## src/rtl/usr_pkg.sv

```systemverilog
// Shared encodings for the universal shift register sequencer: host opcodes,
// datapath mode selects and controller FSM states.
package usr_pkg;

  typedef enum logic [1:0] {
    OP_HOLD = 2'b00,
    OP_SHR  = 2'b01,
    OP_SHL  = 2'b10,
    OP_LOAD = 2'b11
  } op_t;

  typedef enum logic [1:0] {
    MODE_HOLD = 2'b00,
    MODE_SHR  = 2'b01,
    MODE_SHL  = 2'b10,
    MODE_LOAD = 2'b11
  } mode_t;

  typedef enum logic [1:0] {
    ST_IDLE = 2'b00,
    ST_EXEC = 2'b01,
    ST_DONE = 2'b10
  } state_t;

endpackage

```

## src/rtl/usr_seq_ctrl_if.sv

```systemverilog
// Command handshake, serial fill and status bundle between a host and the
// shift-register sequencer.
interface usr_seq_ctrl_if #(
  parameter int WIDTH = 4,
  parameter int CNT_W = $clog2(WIDTH) + 2
);
  logic             cmd_valid;
  logic             cmd_ready;
  logic [1:0]       cmd_op;
  logic [CNT_W-1:0] cmd_cnt;
  logic [WIDTH-1:0] cmd_data;
  logic             sin_r;
  logic             sin_l;
  logic [WIDTH-1:0] q;
  logic             sout;
  logic             sout_valid;
  logic             busy;
  logic             done;

  modport master (
    output cmd_valid, cmd_op, cmd_cnt, cmd_data, sin_r, sin_l,
    input  cmd_ready, q, sout, sout_valid, busy, done
  );

  modport slave (
    input  cmd_valid, cmd_op, cmd_cnt, cmd_data, sin_r, sin_l,
    output cmd_ready, q, sout, sout_valid, busy, done
  );
endinterface

```

## src/rtl/dflipflop.sv

```systemverilog
// Single D flip-flop cell with synchronous active-low clear.
module dflipflop (
  input  logic clk,
  input  logic reset,
  input  logic d,
  output logic q
);
  always_ff @(posedge clk) begin
    if (!reset) q <= 1'b0;
    else        q <= d;
  end
endmodule

```

## src/rtl/usr_core.sv

```systemverilog
// WIDTH-bit universal shift register: one dflipflop per bit behind a 4:1 mux
// selecting hold, right neighbour, left neighbour or parallel input.
module usr_core
  import usr_pkg::*;
#(
  parameter int WIDTH = 4
) (
  input  logic             clk,
  input  logic             reset,
  input  mode_t            mode,
  input  logic             sin_r,
  input  logic             sin_l,
  input  logic [WIDTH-1:0] pin,
  output logic [WIDTH-1:0] q
);
  genvar gi;
  generate
    for (gi = 0; gi < WIDTH; gi++) begin : g_bit
      logic right_in;
      logic left_in;
      logic d_bit;

      // Edge bits take the serial fill instead of a neighbour.
      if (gi == WIDTH - 1) begin : g_msb
        assign right_in = sin_r;
      end else begin : g_mid_r
        assign right_in = q[gi+1];
      end
      if (gi == 0) begin : g_lsb
        assign left_in = sin_l;
      end else begin : g_mid_l
        assign left_in = q[gi-1];
      end

      always_comb begin
        d_bit = q[gi];
        case (mode)
          MODE_SHR:  d_bit = right_in;
          MODE_SHL:  d_bit = left_in;
          MODE_LOAD: d_bit = pin[gi];
          default:   d_bit = q[gi];
        endcase
      end

      dflipflop u_ff (
        .clk   (clk),
        .reset (reset),
        .d     (d_bit),
        .q     (q[gi])
      );
    end
  endgenerate
endmodule

```

## src/rtl/usr_seq_ctrl.sv

```systemverilog
// Command sequencer: accepts one HOLD/SHR/SHL/LOAD command at a time, steps the
// shift register mode per cycle, streams shifted-out bits and pulses done.
module usr_seq_ctrl
  import usr_pkg::*;
#(
  parameter int WIDTH = 4,
  parameter int CNT_W = $clog2(WIDTH) + 2
) (
  input  logic           clk,
  input  logic           reset,
  usr_seq_ctrl_if.slave  bus
);
  state_t           state;
  mode_t            mode;
  logic [CNT_W-1:0] remaining;
  logic [WIDTH-1:0] data;
  logic [WIDTH-1:0] q;
  logic             sout;
  logic             sout_valid;
  logic             done;

  // mode doubles as the latched opcode: it is non-HOLD only while in EXEC.
  always_ff @(posedge clk) begin
    if (!reset) begin
      state      <= ST_IDLE;
      mode       <= MODE_HOLD;
      remaining  <= '0;
      data       <= '0;
      sout       <= 1'b0;
      sout_valid <= 1'b0;
      done       <= 1'b0;
    end else begin
      sout_valid <= 1'b0;
      done       <= 1'b0;
      case (state)
        ST_IDLE: begin
          if (bus.cmd_valid) begin
            data <= bus.cmd_data;
            case (op_t'(bus.cmd_op))
              OP_LOAD: begin
                mode      <= MODE_LOAD;
                remaining <= CNT_W'(1);
                state     <= ST_EXEC;
              end
              OP_SHR, OP_SHL: begin
                if (bus.cmd_cnt != '0) begin
                  mode      <= (op_t'(bus.cmd_op) == OP_SHR) ? MODE_SHR : MODE_SHL;
                  remaining <= bus.cmd_cnt;
                  state     <= ST_EXEC;
                end else begin
                  state <= ST_DONE;
                  done  <= 1'b1;
                end
              end
              default: begin
                state <= ST_DONE;
                done  <= 1'b1;
              end
            endcase
          end
        end
        ST_EXEC: begin
          remaining <= remaining - CNT_W'(1);
          if (mode == MODE_SHR) begin
            sout       <= q[0];
            sout_valid <= 1'b1;
          end else if (mode == MODE_SHL) begin
            sout       <= q[WIDTH-1];
            sout_valid <= 1'b1;
          end
          if (remaining == CNT_W'(1)) begin
            state <= ST_DONE;
            mode  <= MODE_HOLD;
            done  <= 1'b1;
          end
        end
        ST_DONE: state <= ST_IDLE;
        default: state <= ST_IDLE;
      endcase
    end
  end

  usr_core #(.WIDTH(WIDTH)) u_core (
    .clk   (clk),
    .reset (reset),
    .mode  (mode),
    .sin_r (bus.sin_r),
    .sin_l (bus.sin_l),
    .pin   (data),
    .q     (q)
  );

  assign bus.cmd_ready  = (state == ST_IDLE) && reset;
  assign bus.busy       = (state != ST_IDLE);
  assign bus.q          = q;
  assign bus.sout       = sout;
  assign bus.sout_valid = sout_valid;
  assign bus.done       = done;
endmodule

```

## src/flat_wrapper.sv

```systemverilog
// flat-port wrapper written by rule: the top's interface ports become plain ports
module usr_seq_ctrl_flat import usr_pkg::*;
#(
  parameter int WIDTH = 4,
  parameter int CNT_W = $clog2(WIDTH) + 2
)
  (clk, reset, bus_cmd_valid, bus_cmd_op, bus_cmd_cnt, bus_cmd_data, bus_sin_r, bus_sin_l, bus_cmd_ready, bus_q, bus_sout, bus_sout_valid, bus_busy, bus_done);
  usr_seq_ctrl_if #(.WIDTH(WIDTH), .CNT_W(CNT_W)) bus_i ();
  input  logic clk;
  input  logic reset;
  input wire logic [$bits(bus_i.cmd_valid)-1:0] bus_cmd_valid;
  input wire logic [$bits(bus_i.cmd_op)-1:0] bus_cmd_op;
  input wire logic [$bits(bus_i.cmd_cnt)-1:0] bus_cmd_cnt;
  input wire logic [$bits(bus_i.cmd_data)-1:0] bus_cmd_data;
  input wire logic [$bits(bus_i.sin_r)-1:0] bus_sin_r;
  input wire logic [$bits(bus_i.sin_l)-1:0] bus_sin_l;
  output wire logic [$bits(bus_i.cmd_ready)-1:0] bus_cmd_ready;
  output wire logic [$bits(bus_i.q)-1:0] bus_q;
  output wire logic [$bits(bus_i.sout)-1:0] bus_sout;
  output wire logic [$bits(bus_i.sout_valid)-1:0] bus_sout_valid;
  output wire logic [$bits(bus_i.busy)-1:0] bus_busy;
  output wire logic [$bits(bus_i.done)-1:0] bus_done;
  assign bus_i.cmd_valid = bus_cmd_valid;
  assign bus_i.cmd_op = bus_cmd_op;
  assign bus_i.cmd_cnt = bus_cmd_cnt;
  assign bus_i.cmd_data = bus_cmd_data;
  assign bus_i.sin_r = bus_sin_r;
  assign bus_i.sin_l = bus_sin_l;
  assign bus_cmd_ready = bus_i.cmd_ready;
  assign bus_q = bus_i.q;
  assign bus_sout = bus_i.sout;
  assign bus_sout_valid = bus_i.sout_valid;
  assign bus_busy = bus_i.busy;
  assign bus_done = bus_i.done;
  usr_seq_ctrl #(.WIDTH(WIDTH), .CNT_W(CNT_W)) u_core (.clk(clk), .reset(reset), .bus(bus_i));
endmodule
```

## config.mk

```make
export PLATFORM = asap7
export DESIGN_NAME = usr_seq_ctrl_flat
export DESIGN_NICKNAME = d
export VERILOG_FILES = /design/src/rtl/usr_pkg.sv /design/src/rtl/usr_seq_ctrl_if.sv /design/src/rtl/dflipflop.sv /design/src/rtl/usr_core.sv /design/src/rtl/usr_seq_ctrl.sv /design/src/flat_wrapper.sv
export SDC_FILE = /design/constraint.sdc
export NUM_CORES = 1
export LEC_CHECK = 0
export ABC_AREA = 0
export BUFFER_PORTS_ARGS = -buffer_cell BUFx4_ASAP7_75t_R
export CAP_MARGIN = 20
export CORE_ASPECT_RATIO = 1.25
export CORE_UTILIZATION = 49
export CORNER = TC
export CTS_BUF_LIST = BUFx4_ASAP7_75t_R BUFx8_ASAP7_75t_R BUFx16f_ASAP7_75t_R
export DETAILED_ROUTE_END_ITERATION = 8
export GPL_TIMING_DRIVEN = 0
export PLACE_DENSITY_LB_ADDON = 0.05
export SLEW_MARGIN = 20
export SYNTH_ARGS = -nofsm -noshare
export SYNTH_HDL_FRONTEND = slang
export SYNTH_SLANG_ARGS = --single-unit
```

## constraint.sdc

```tcl
# times in ps, capacitances in fF
create_clock -name clk -period 180 [get_ports clk]
set_input_delay 18 -clock clk [delete_from_list [all_inputs] [get_ports clk]]
set_output_delay 18 -clock clk [all_outputs]
set_load 3 [all_outputs]
```

======== Word-level counts from Yosys, hierarchy flattened ========
Index checks and enable logic that the tools add are counted.
operators by class
  eq/ne operators ......................... 12
  muxes and demuxes ....................... 28
  bitwise gates (word level) .............. 0
  order comparisons ....................... 0
  add/sub/neg operators ................... 1
  div/mod/pow operators ................... 0
  shift-type cells ........................ 0
  multiply operators ...................... 0
  reduce and logical (&&, ||, !) cells .... 14
operators by type and width
  cell                   count
  $pmux W2 S2            4
  $pmux W4 S2            2
  $mux W2                7
  $pmux W1 S3            4
  $eq A2 B2 Y1 const B   4
  $mux W4                2
  $reduce_and A2 Y1      4
  $mux W1                7
  $eq A2 B1 Y1 const B   3
  $reduce_bool A2 Y1     3
  $reduce_and A5 Y1      1
  $eq A4 B1 Y1 const B   1
  $pmux W1 S2            2
  $reduce_and A4 Y1      1
  $reduce_bool A4 Y1     1
  $sub A4 B1 Y4 const B  1
  $ne A3 B2 Y1 const B   1
  $ne A3 B3 Y1 const B   1
  $reduce_bool A3 Y1     1
  $logic_not A2 Y1       1
  $ne A2 B1 Y1 const B   1
  $ne A2 B2 Y1 const B   1
  $reduce_or A2 Y1       1
  $logic_and A1 B1 Y1    1
storage, ports and cells
  memories kept ........................... 0
  latch bits .............................. 0
  flip-flop bits (word level) ............. 19
  bits in read-only memories .............. 0
  input port bits ......................... 15
  RAM bits ................................ 0
  logic and storage cells ................. 66

======== Longest topological paths before layout ========
Gate-level depths: netlist (run 1).
  word-level depth ........................ 6
  depth in mapped cells ................... 5

======== Hierarchy ========
A second synthesis (run 1) with hierarchy kept.
second synthesis, totals
  cell total of the unflattened synthesis .. 135
  area, all modules ....................... 16.796 um2
by module, submodules not included
  module        instances  cells an instance  area each (um2)
  usr_seq_ctrl  1          100                12.670
  usr_core      1          23                 2.202
  dflipflop     4          3                  0.481

======== Worst setup path before layout (run 1) ========
No wires, ideal clock.
  path type ............................... flip-flop to flip-flop
  start point ............................. register u_core.state[1]
  end point ............................... register u_core.remaining[1]
  slack ................................... -20.1 ps
  library setup time ...................... 20.2 ps
  buffers on the path ..................... 1
  cell stages (with the launch flop) ...... 5
  data arrival time ....................... 180.0 ps
  period minus slack after synthesis ...... 200.1 ps
  cell sequence ........................... DFFHQNx1 BUFx2 AND2x2 AOI21x1 OA211x2
on the way
  word-level cells in the longest chain between the ends .. 3
ends and longest elaborated chain
  item                                                     RTL line            RTL
  from (decl)                                              usr_seq_ctrl.sv:13  state_t state;
  from (signal assigned)                                   usr_seq_ctrl.sv:25  state <= ST_IDLE;
  from (signal assigned)                                   usr_seq_ctrl.sv:43  state <= ST_EXEC;
  from (signal assigned)                                   usr_seq_ctrl.sv:49  state <= ST_EXEC;
  $logic_not A2 Y1 / $eq A2 B1 Y1 (equally long branches)  usr_seq_ctrl.sv:35  case (state)
  $ne A3 B2 Y1 (no line) (tied with other cells)           n/a
  $reduce_and A4 Y1 (no line)                              n/a
  to (signal assigned)                                     usr_seq_ctrl.sv:48  remaining <= bus.cmd_cnt;
  to (signal assigned)                                     usr_seq_ctrl.sv:63  remaining <= remaining - CNT_W'(1);
  to (decl)                                                usr_seq_ctrl.sv:15  logic [CNT_W-1:0] remaining;
Several ways; a longest one is shown, not always the timed one.
A chain may end at the register's enable or synchronous reset.

======== Worst setup path after layout (run 1) ========
  start point ............................. register u_core.state[0]
  end point ............................... output bus_cmd_ready
on the way
  word-level cells in the longest chain between the ends .. 2
ends and longest elaborated chain
  item                 RTL line            RTL
  $logic_not A2 Y1     usr_seq_ctrl.sv:93  assign bus.cmd_ready = (state == ST_IDLE) && reset;
  $logic_and A1 B1 Y1  usr_seq_ctrl.sv:93
  to (decl)            flat_wrapper.sv:17  output wire logic [$bits(bus_i.cmd_ready)-1:0] bus_cmd_ready;
No other way between the ends.

==> impl_metrics.json, run 1 <==
{
  "slew_viol_final": 0,
  "crit_path_start": "u_core.state[0]",
  "placed_area_um2": 19.9,
  "grt_pass1_vias": 1268,
  "cts_buffers": 3,
  "period_share": 1.13,
  "failed_checks": "negative setup slack",
  "yosysTopAreaCell": "DFFHQNx1",
  "powerDensity_nw_per_um2": 17300,
  "fillers": 177,
  "first_iter_violations": 19,
  "first_pass_iters": 2,
  "synth_area_leaders": "DFFHQNx1 35%, OA211x2 13%, NAND2x1 7.1%",
  "arrival_ps": 185,
  "p_clk_frac": 0.203,
  "p_leak_nw": 22.0,
  "postSynthAreaPerCell_um2": 0.121,
  "min_path_type": "in -> reg",
  "p_sw_frac": 0.290,
  "grt_pass1_wl_um": 515,
  "synth_fp_nets": 147,
  "ys_ff_latch": 19,
  "synth.cell_area_um2": 16.0,
  "viasPerCell": 6.02,
  "drive_gt1_frac": 0.561,
  "switching_power_mw": 0.112,
  "core-area_um2": 31.5,
  "clk_latency_ps": 51,
  "yosysWarnings": 1,
  "yosysSeqAreaShare": 0.346,
  "io_buffers": 23,
  "intPower_mw": 0.273,
  "clk_pin_slew_ps": 21,
  "fmax_mhz": 4910,
  "route.m4.wl_um": 26,
  "cts_tree": "done",
  "synth_top_area_share": 0.346,
  "avgRoutedWirePerCell_um": 1.39,
  "ir_drop_uv": 9660,
  "chipHeight_um": 8.39,
  "setup-violations-final": 16,
  "status": "finished with violations",
  "grt_overflow": 0,
  "clockRootBuffer": "BUFx4",
  "worstSetupPathType": "reg -> out",
  "wl_m2_um": 115,
  "slew_headroom": 0.856,
  "ys_types": 24,
  "area_delta_synth_final_pct": 39.2,
  "fin_crit_ps": 203,
  "htreeDepth": 1,
  "gp_congestion": 0.484,
  "hold_buffers": 0,
  "preCtsSetupSlack_ps": -32.7,
  "ant_nets": 0,
  "crit_required_ps": 162,
  "drt-total-wl_um": 304,
  "r2r_start": "u_core.state[0]",
  "antennaDiodeCount": 0,
  "initial_core_util": 0.508,
  "critPathMaxFanout": 8,
  "drc_errors": 0,
  "synth_ff_type": "DFFHQNx1",
  "rsz0062_at_grt": "yes",
  "drv_cap": 0,
  "finClkSkew_ps": 2.38,
  "wl_m3_um": 150,
  "ios": 24,
  "die-area_um2": 59.7,
  "worstSetupStartpointType": "flip-flop",
  "cp-end-kind": "primary output",
  "hold_viol": 0,
  "p_comb_frac": 0.396,
  "dieWidth_um": 7.11,
  "nNetsFinal": 189,
  "num_vias": 1318,
  "max_slew.worst_pin.slew_ps": 46.1,
  "power_frac_seq": 0.401,
  "netlist_instances": 132,
  "track_usage": 0.0674,
  "final_area_um2": 22.3,
  "synthArstFlopShare": 0,
  "rows": 23,
  "hpwl_um": 232,
  "grt_max_degree": 11,
  "cts.sinks": 19,
  "worst_slack_ps": -23.5,
  "min-delay-start": "bus_cmd_data[3]",
  "cts_max_path_buffers": 2
}
final timing paths:
kind                            slack, ps  depth (start not counted)             endpoint
worst max-delay path                  -23                          3        bus_cmd_ready
worst max register to register        -22                          5  u_core.remaining[3]
worst min register to register         76                          2      u_core.bus.sout
worst min-delay path                    4                          2       u_core.data[3]
cells in the mapped netlist (2+ instances only):
master	number
BUFx2	8
OA221x2	3
OA211x2	18
INVx1	19
AND3x1	7
AO32x1	3
AO21x1	11
OA21x2	4
NAND2x1	13
OR4x1	2
AND2x2	8
OR3x1	5
DFFHQNx1	19
XOR2x2	2
power by group through the flow:
| stage | registers, mW | clock network (mW) | logic [mW] |
|---|---|---|---|
| after floorplan | 0.159 | 0 | 0.0989 |
| after global placement | 0.160 | 0 | 0.125 |
| after detailed placement | 0.160 | 0 | 0.126 |
| after CTS | 0.154 | 0.0795 | 0.143 |
| after global routing | 0.155 | 0.0840 | 0.159 |
| final | 0.154 | 0.0780 | 0.153 |
routing by layer:
layer | share of wire | vias up | track usage
M7 | 0 | - | 0
M6 | 0 | 0 | 0
M5 | 0.039 | 0 | 0.0304
M4 | 0.086 | 13 | 0.0245
M3 | 0.49 | 79 | 0.131
M2 | 0.38 | 684 | 0.143
M1 | - | 542 | -
sequential cells by signal (all words and copies together) (netlist names):
| name | flops |
|---|---|
| u_core.bus.sout | 1 |
| u_core.data | 4 |
| u_core.u_core.g_bit.u_ff.q | 4 |
| u_core.state | 2 |
| u_core.remaining | 4 |
| u_core.bus.done | 1 |
| u_core.bus.sout_valid | 1 |
| u_core.mode | 2 |
placed cells by master, fill, tap and decap left out, types with 2 or more instances in the layout:
master / synthesis / routed
BUFx4: 0 / 21
OA211x2: 18 / 18
DFFHQNx1: 19 / 18
INVx1: 19 / 16
BUFx3: 1 / 15
AO21x1: 11 / 11
NAND2x1: 13 / 10
BUFx6f: 0 / 9
AND3x1: 7 / 6
AND2x2: 8 / 5
OR3x1: 5 / 5
INVx2: 1 / 4
BUFx2: 8 / 4
OA21x2: 4 / 4
NAND2x2: 0 / 3
AO32x1: 3 / 3
AND2x4: 0 / 3
OA221x2: 3 / 3
OR4x1: 2 / 2
XOR2x2: 2 / 2
critical path: stages, from the launching register on:
cell      delay, ps
DFFHQNx1         59
BUFx6f           26
AND3x1           29
BUFx6f           19
per-stage QoR:
| step | TNS, ps | util | power, mW | cells | hold slack, ps |
|---|---|---|---|---|---|
| global placement | -229 | 0.632 | 0.285 | 201 | 61.3 |
| floorplan | -61.4 | - | 0.257 | 132 | 37.4 |
| finish | -166 | 0.707 | 0.385 | 219 | 3.92 |
| detailed placement | -236 | 0.632 | 0.286 | 201 | 61.4 |
| global route | -266 | 0.707 | 0.398 | 219 | 2.37 |
| CTS | -179 | 0.682 | 0.376 | 214 | 3.25 |
timing repair:
action                     4_1_cts  5_1_grt
setup buffers                    9        4
gates cloned                     0        1
gates resized for setup         15        9
setup endpoints to repair       22       20
pin swaps                        9        7
final cells by class:
class / instances / area (µm²) / share of cell area
clock buffers: 4 / 0.408 / 0.0183
multi-input cells: 84 / 9.27 / 0.416
repair buffers: 37 / 3.85 / 0.173
inverters: 20 / 0.933 / 0.0419
well taps: 46 / 1.34 / 0.0602
plain buffers: 9 / 0.919 / 0.0412
flip-flops and latches: 19 / 5.55 / 0.249
cell families after synthesis:
group           count (synthesis)  share of synthesized area
fa+ha+maj                       1                    0.00820
flops                          19                      0.346
xor+xnor                        3                     0.0301
simple gates                   38                      0.210
compound gates                 42                      0.308
buf+inv                        29                     0.0974
(Power assumes the default switching activity.)
==> run 2: changes to the inputs <==
--- a/config.mk
+++ b/config.mk
@@ -8,7 +8,7 @@
 export ABC_AREA = 0
 export BUFFER_PORTS_ARGS = -buffer_cell BUFx4_ASAP7_75t_R
 export CAP_MARGIN = 20
-export CORE_ASPECT_RATIO = 1.25
+export CORE_ASPECT_RATIO = 1.75
 export CORE_UTILIZATION = 49
 export CORNER = TC
 export CTS_BUF_LIST = BUFx4_ASAP7_75t_R BUFx8_ASAP7_75t_R BUFx16f_ASAP7_75t_R
==> constraint.sdc (replaced) <==
# times in ps, capacitances in fF
create_clock -name clk -period 180 [get_ports clk]
set_input_delay 27 -clock clk [delete_from_list [all_inputs] [get_ports clk]]
set_output_delay 27 -clock clk [all_outputs]
set_load 3 [all_outputs]
==> run 2 against run 1 <==
  * The run still ends with negative setup slack unresolved
  * Cell area increased by 1.2%
  * Core utilization increased by 1.9 points
  * Critical path depth unchanged
  * Worst hold slack improved by 9.4 ps
  * First-iteration DRC count increased by 16%
  * Clock power decreased by 1%
  * Via count decreased by 2.2%
  * Final cell count increased by 2.7%
  * Sequential power about the same
  * Critical endpoint unchanged
==> impl_metrics.json, run 2 (same netlist as run 1, synthesis figures left out) <==
{
  "slowest_stage": "DFFHQNx1",
  "period_share": 1.17,
  "p_leak_nw": 22.1,
  "max_slew.worst_pin.slew_ps": 59.3,
  "critPathMaxFanout": 6,
  "hold_buffers": 0,
  "drv_cap": 0,
  "path_cells": "BUFx6f -> AND3x1 -> BUFx6f",
  "rows": 27,
  "worst_slack_ps": -31.2,
  "fmax_mhz": 4740,
  "final_util": 0.725,
  "hpwl_um": 255,
  "cp-end-kind": "primary output",
  "chipHeight_um": 9.56,
  "rsz0062_at_grt": "yes",
  "final_cells": 225,
  "drive_gt1_frac": 0.538,
  "antennaDiodeCount": 0,
  "clockRootBuffer": "BUFx4",
  "worstSetupStartpointType": "flip-flop",
  "clk_latency_ps": 51,
  "failed_checks": "negative setup slack",
  "r2r-end": "u_core.remaining[2]",
  "grt_overflow": 0,
  "first_iter_violations": 22,
  "status": "finished with violations",
  "avgRoutedWirePerCell_um": 1.43,
  "setup-violations-final": 25,
  "finClkSkew_ps": 2.65,
  "core-area_um2": 31.1,
  "min-delay-start": "bus_cmd_data[3]",
  "setup_tns_ps": -300,
  "nNetsFinal": 187,
  "min_path_type": "in -> reg",
  "min_path_cells": 2,
  "first_pass_iters": 3,
  "reg2regPathDepth": 5,
  "worstSetupPathType": "reg -> out",
  "drt-total-wl_um": 322,
  "gp_congestion": 0.509,
  "drc_errors": 0,
  "holdWs_ps": 13.3,
  "crit_path_frequent_cell": "BUFx6f",
  "viasPerCell": 5.73,
  "ant_nets": 0,
  "final_common_cell": "BUFx4",
  "max_stage_delay_ps": 60,
  "cts_buffers": 3,
  "slew_headroom": 0.815,
  "die-area_um2": 60.4,
  "grt_pass1_wl_um": 549,
  "grt_pass1_vias": 1324,
  "area_delta_synth_final_pct": 40.9,
  "ir_drop_uv": 6170,
  "grt_max_degree": 11,
  "dieWidth_um": 6.32,
  "dp_cells": 209,
  "num_vias": 1289,
  "track_usage": 0.0701,
  "cts_tree": "done",
  "ios": 24,
  "clk_pin_slew_ps": 21,
  "htreeDepth": 1,
  "holdPathEnd": "u_core.data[3]",
  "final_cell_mix": "21 x BUFx4, 19 x DFFHQNx1, 18 x OA211x2",
  "crit_required_ps": 153,
  "initial_core_util": 0.515,
  "fillers": 185,
  "io_buffers": 23,
  "reg_top3": "u_core.data x4, u_core.remaining x4, u_core.u_core.g_bit.u_ff.q x4",
  "fin_crit_ps": 211,
  "r2r_start": "u_core.state[0]",
  "powerDensity_nw_per_um2": 17100,
  "slew_viol_final": 0,
  "hold_viol": 0,
  "cts.sinks": 19,
  "reg2reg_setup_slack_ps": -24,
  "arrival_ps": 184,
  "cts_max_path_buffers": 2
}
==> run 2: repair_timing <==
action | in CTS | in global routing
pin swaps | 10 | 4
endpoints found under the setup margin | 22 | 25
setup buffers | 10 | 2
resized for setup | 24 | 3
==> run 2: area by class of cell <==
| class | count | area (µm²) | share of cell area |
|---|---|---|---|
| buffer | 9 | 0.933 | 0.0414 |
| clock buffer | 4 | 0.408 | 0.0181 |
| inverter | 20 | 0.919 | 0.0407 |
| multi-input combinational | 84 | 9.35 | 0.414 |
| sequential | 19 | 5.54 | 0.246 |
| tap | 54 | 1.57 | 0.0698 |
| timing repair buffer | 35 | 3.83 | 0.170 |
==> run 2: metal layers <==
metal / vias up / global-route usage / wire length, µm
M1: 538 / - / -
M2: 676 / 0.110 / 103
M3: 59 / 0.176 / 187
M4: 16 / 0.0225 / 21
M5: 0 / 0.0254 / 10
M6: 0 / 0 / 0
M7: - / 0 / 0
==> run 2: where the power goes <==
group,switching [mW],internal [mW],total (mW)
Sequential,0.0101,0.145,0.155
Combinational,0.0640,0.0893,0.153
Clock,0.0369,0.0400,0.0769
Total,0.111,0.274,0.385
==> run 2: worst max-delay path, delay by kind of cell (launching register included) <==
kind          cells  cell delay, ps
buf+inv           2              44
flops             1              60
simple gates      1              28
==> run 2: how the worst max path moves through the flow <==
| stage | startpoint | end | slack (ps) |
|---|---|---|---|
| 2_1_floorplan | u_core.state[0] | u_core.data[3] | -12 |
| 3_3_place_gp | bus_cmd_cnt[3] | u_core.remaining[1] | -40 |
| 3_5_place_dp | bus_cmd_cnt[3] | u_core.remaining[1] | -44 |
| 4_1_cts | u_core.state[0] | bus_cmd_ready | -31 |
| 5_1_grt | u_core.state[0] | bus_cmd_ready | -37 |
| 6_report | u_core.state[0] | bus_cmd_ready | -31 |
==> run 2: metrics by stage <==
step | setup slack, ps | total power, mW | cell area [µm²]
after global placement | -40.1 | 0.286 | 20.1
after detailed placement | -43.6 | 0.287 | 20.1
after global routing | -37.2 | 0.397 | 22.6
final | -31.2 | 0.385 | 22.6
after CTS | -30.8 | 0.382 | 22.2
after floorplan | -11.6 | 0.257 | 16.2
==> run 3: changes to the inputs <==
--- a/config.mk
+++ b/config.mk
@@ -9,6 +9,7 @@
 export BUFFER_PORTS_ARGS = -buffer_cell BUFx4_ASAP7_75t_R
 export CAP_MARGIN = 20
 export CORE_ASPECT_RATIO = 1.75
+export CORE_MARGIN = 0.5
 export CORE_UTILIZATION = 49
 export CORNER = TC
 export CTS_BUF_LIST = BUFx4_ASAP7_75t_R BUFx8_ASAP7_75t_R BUFx16f_ASAP7_75t_R
==> run 3 against run 2 <==
  * The flow still finishes with violations (negative setup slack)
  * Routed wire length up 0.93%
  * Cell area up 0.71%
  * Largest power group is now combinational cells
  * Critical path depth unchanged
  * Clock skew about the same
  * Worst hold slack better by 0.85 ps
  * Total power up 0.76%
  * Sequential cell count unchanged
  * Core utilization up 0.52 points
  * Maximum frequency down 0.94%
  * Clock power about the same
  * Worst setup slack worse by 2.0 ps
  * Critical endpoint unchanged
  * Non-clock buffer count up 2
==> impl_metrics.json, run 3 (same netlist as run 1, synthesis figures left out) <==
{
  "nNetsFinal": 189,
  "hpwl_um": 251,
  "min_path_cells": 2,
  "r2r_start": "u_core.state[0]",
  "initial_core_util": 0.515,
  "worstSetupPathType": "reg -> out",
  "clk_latency_ps": 51,
  "cts_max_path_buffers": 2,
  "cts_buffers": 3,
  "critPathMaxFanout": 7,
  "dieWidth_um": 5.32,
  "drive_gt1_frac": 0.543,
  "ant_nets": 0,
  "chipHeight_um": 8.56,
  "path_cells": "BUFx6f -> AND3x1 -> BUFx6f",
  "first_pass_iters": 2,
  "final_common_cell": "BUFx4",
  "grt_pass1_wl_um": 539,
  "ir_drop_uv": 5160,
  "ios": 24,
  "holdPathEnd": "u_core.data[3]",
  "cts.sinks": 19,
  "hold_viol": 0,
  "arrival_ps": 186,
  "cp-end-kind": "primary output",
  "fmax_mhz": 4690,
  "rows": 27,
  "worst_slack_ps": -33.2,
  "antennaDiodeCount": 0,
  "first_iter_violations": 12,
  "hold_buffers": 0,
  "slew_headroom": 0.850,
  "worstSetupStartpointType": "flip-flop",
  "drc_errors": 0,
  "io_buffers": 23,
  "period_share": 1.18,
  "die-area_um2": 45.5,
  "track_usage": 0.0927,
  "r2r-end": "u_core.remaining[2]",
  "reg2regPathDepth": 5,
  "htreeDepth": 1,
  "grt_overflow": 0,
  "reg2reg_setup_slack_ps": -29,
  "crit_buf_inv": 2,
  "min_path_type": "in -> reg",
  "finClkSkew_ps": 2.70,
  "fin_crit_ps": 213,
  "final_area_um2": 22.7,
  "max_stage_delay_ps": 60,
  "num_vias": 1321,
  "clk_pin_slew_ps": 21,
  "rsz0062_at_grt": "yes",
  "min-delay-start": "bus_cmd_data[3]",
  "grt_max_degree": 11,
  "status": "finished with violations",
  "reg_top3": "u_core.data x4, u_core.remaining x4, u_core.u_core.g_bit.u_ff.q x4",
  "preCtsSetupSlack_ps": -43.8,
  "slew_viol_final": 0,
  "drv_cap": 0,
  "drt-total-wl_um": 325,
  "gp_congestion": 0.508,
  "avgRoutedWirePerCell_um": 1.43,
  "final_cell_mix": "21 x BUFx4, 19 x DFFHQNx1, 18 x INVx1, 18 x OA211x2, 16 x BUFx3",
  "clockRootBuffer": "BUFx4",
  "area_delta_synth_final_pct": 41.9,
  "slowest_stage": "DFFHQNx1",
  "core-area_um2": 31.1,
  "crit_path_frequent_cell": "BUFx6f",
  "viasPerCell": 5.82,
  "powerDensity_nw_per_um2": 17100,
  "finalPower_mw": 0.388,
  "setup-violations-final": 21,
  "p_leak_nw": 22.3,
  "failed_checks": "negative setup slack",
  "path_delay_family": "flip-flops",
  "max_slew.worst_pin.slew_ps": 48.0,
  "crit_required_ps": 153,
  "setup_tns_ps": -301,
  "grt_pass1_vias": 1310,
  "placed_area_um2": 20.1,
  "cts_tree": "done"
}
==> run 3: changes by cell type in the layout (fill, tap and decap cells not counted) <==
| cell | before | now |
|---|---|---|
| BUFx3 | 13 | 16 |
| BUFx6f | 12 | 11 |
| INVx1 | 17 | 18 |
| INVx2 | 3 | 2 |
| NAND2x1 | 11 | 10 |
| NAND2x2 | 2 | 3 |
==> run 3: report_power, final <==
group	leakage (nW)	total, mW	switching, mW	internal [mW]
clock network	0.477	0.0767	0.0367	0.0400
logic	17.6	0.157	0.0662	0.0907
registers	4.27	0.154	0.00972	0.145
==> run 3: metal layers <==
layer	wire length [µm]	vias up	global-route usage
M7	0	-	0
M1	-	542	-
M6	0	0	0
M4	15	15	0.0219
M3	193	51	0.225
M2	106	713	0.159
M5	10	0	0.0325
==> run 3: layout make-up <==
type	instances	area, µm²
inverter	20	0.904
multi-input combinational	84	9.40
timing repair buffer	38	4.04
buffer	8	0.846
tap	54	1.57
fill	160	8.38
sequential	19	5.54
clock buffer	4	0.408
==> run 3: how the worst max path moves through the flow <==
stage	startpoint	end	slack (ps)	cells past startpoint
after floorplan	u_core.state[0]	u_core.data[3]	-12	5
after global placement	bus_cmd_cnt[3]	u_core.remaining[1]	-40	5
after detailed placement	bus_cmd_cnt[3]	u_core.remaining[1]	-44	5
after CTS	u_core.state[0]	bus_cmd_ready	-32	3
after global routing	u_core.state[0]	bus_cmd_ready	-37	3
final	u_core.state[0]	bus_cmd_ready	-33	3
==> run 3: repair_timing <==
| item | 4_1_cts | 5_1_grt |
|---|---|---|
| endpoints found under the hold margin | 0 | 0 |
| pin swaps | 7 | 10 |
| setup buffers | 11 | 4 |
| gates resized for setup | 21 | 5 |
| endpoints found under the setup margin | 22 | 23 |
==> run 3: worst reg2reg max path, stage delays in order, from the launching register on <==
cell and delay (ps):
DFFHQNx1 60, BUFx6f 26, INVx2 18, AO32x1 36
OA21x2 28, OA221x2 37
==> run 3: through the flow <==
| step | hold WS [ps] | std cells | utilization |
|---|---|---|---|
| 2_1_floorplan | 46.4 | 132 | - |
| 3_5_place_dp | 70.3 | 209 | 0.648 |
| 5_1_grt | 12.4 | 227 | 0.730 |
| 4_1_cts | 13.4 | 223 | 0.712 |
| 6_report | 14.2 | 227 | 0.730 |
| 3_3_place_gp | 70.2 | 209 | 0.648 |
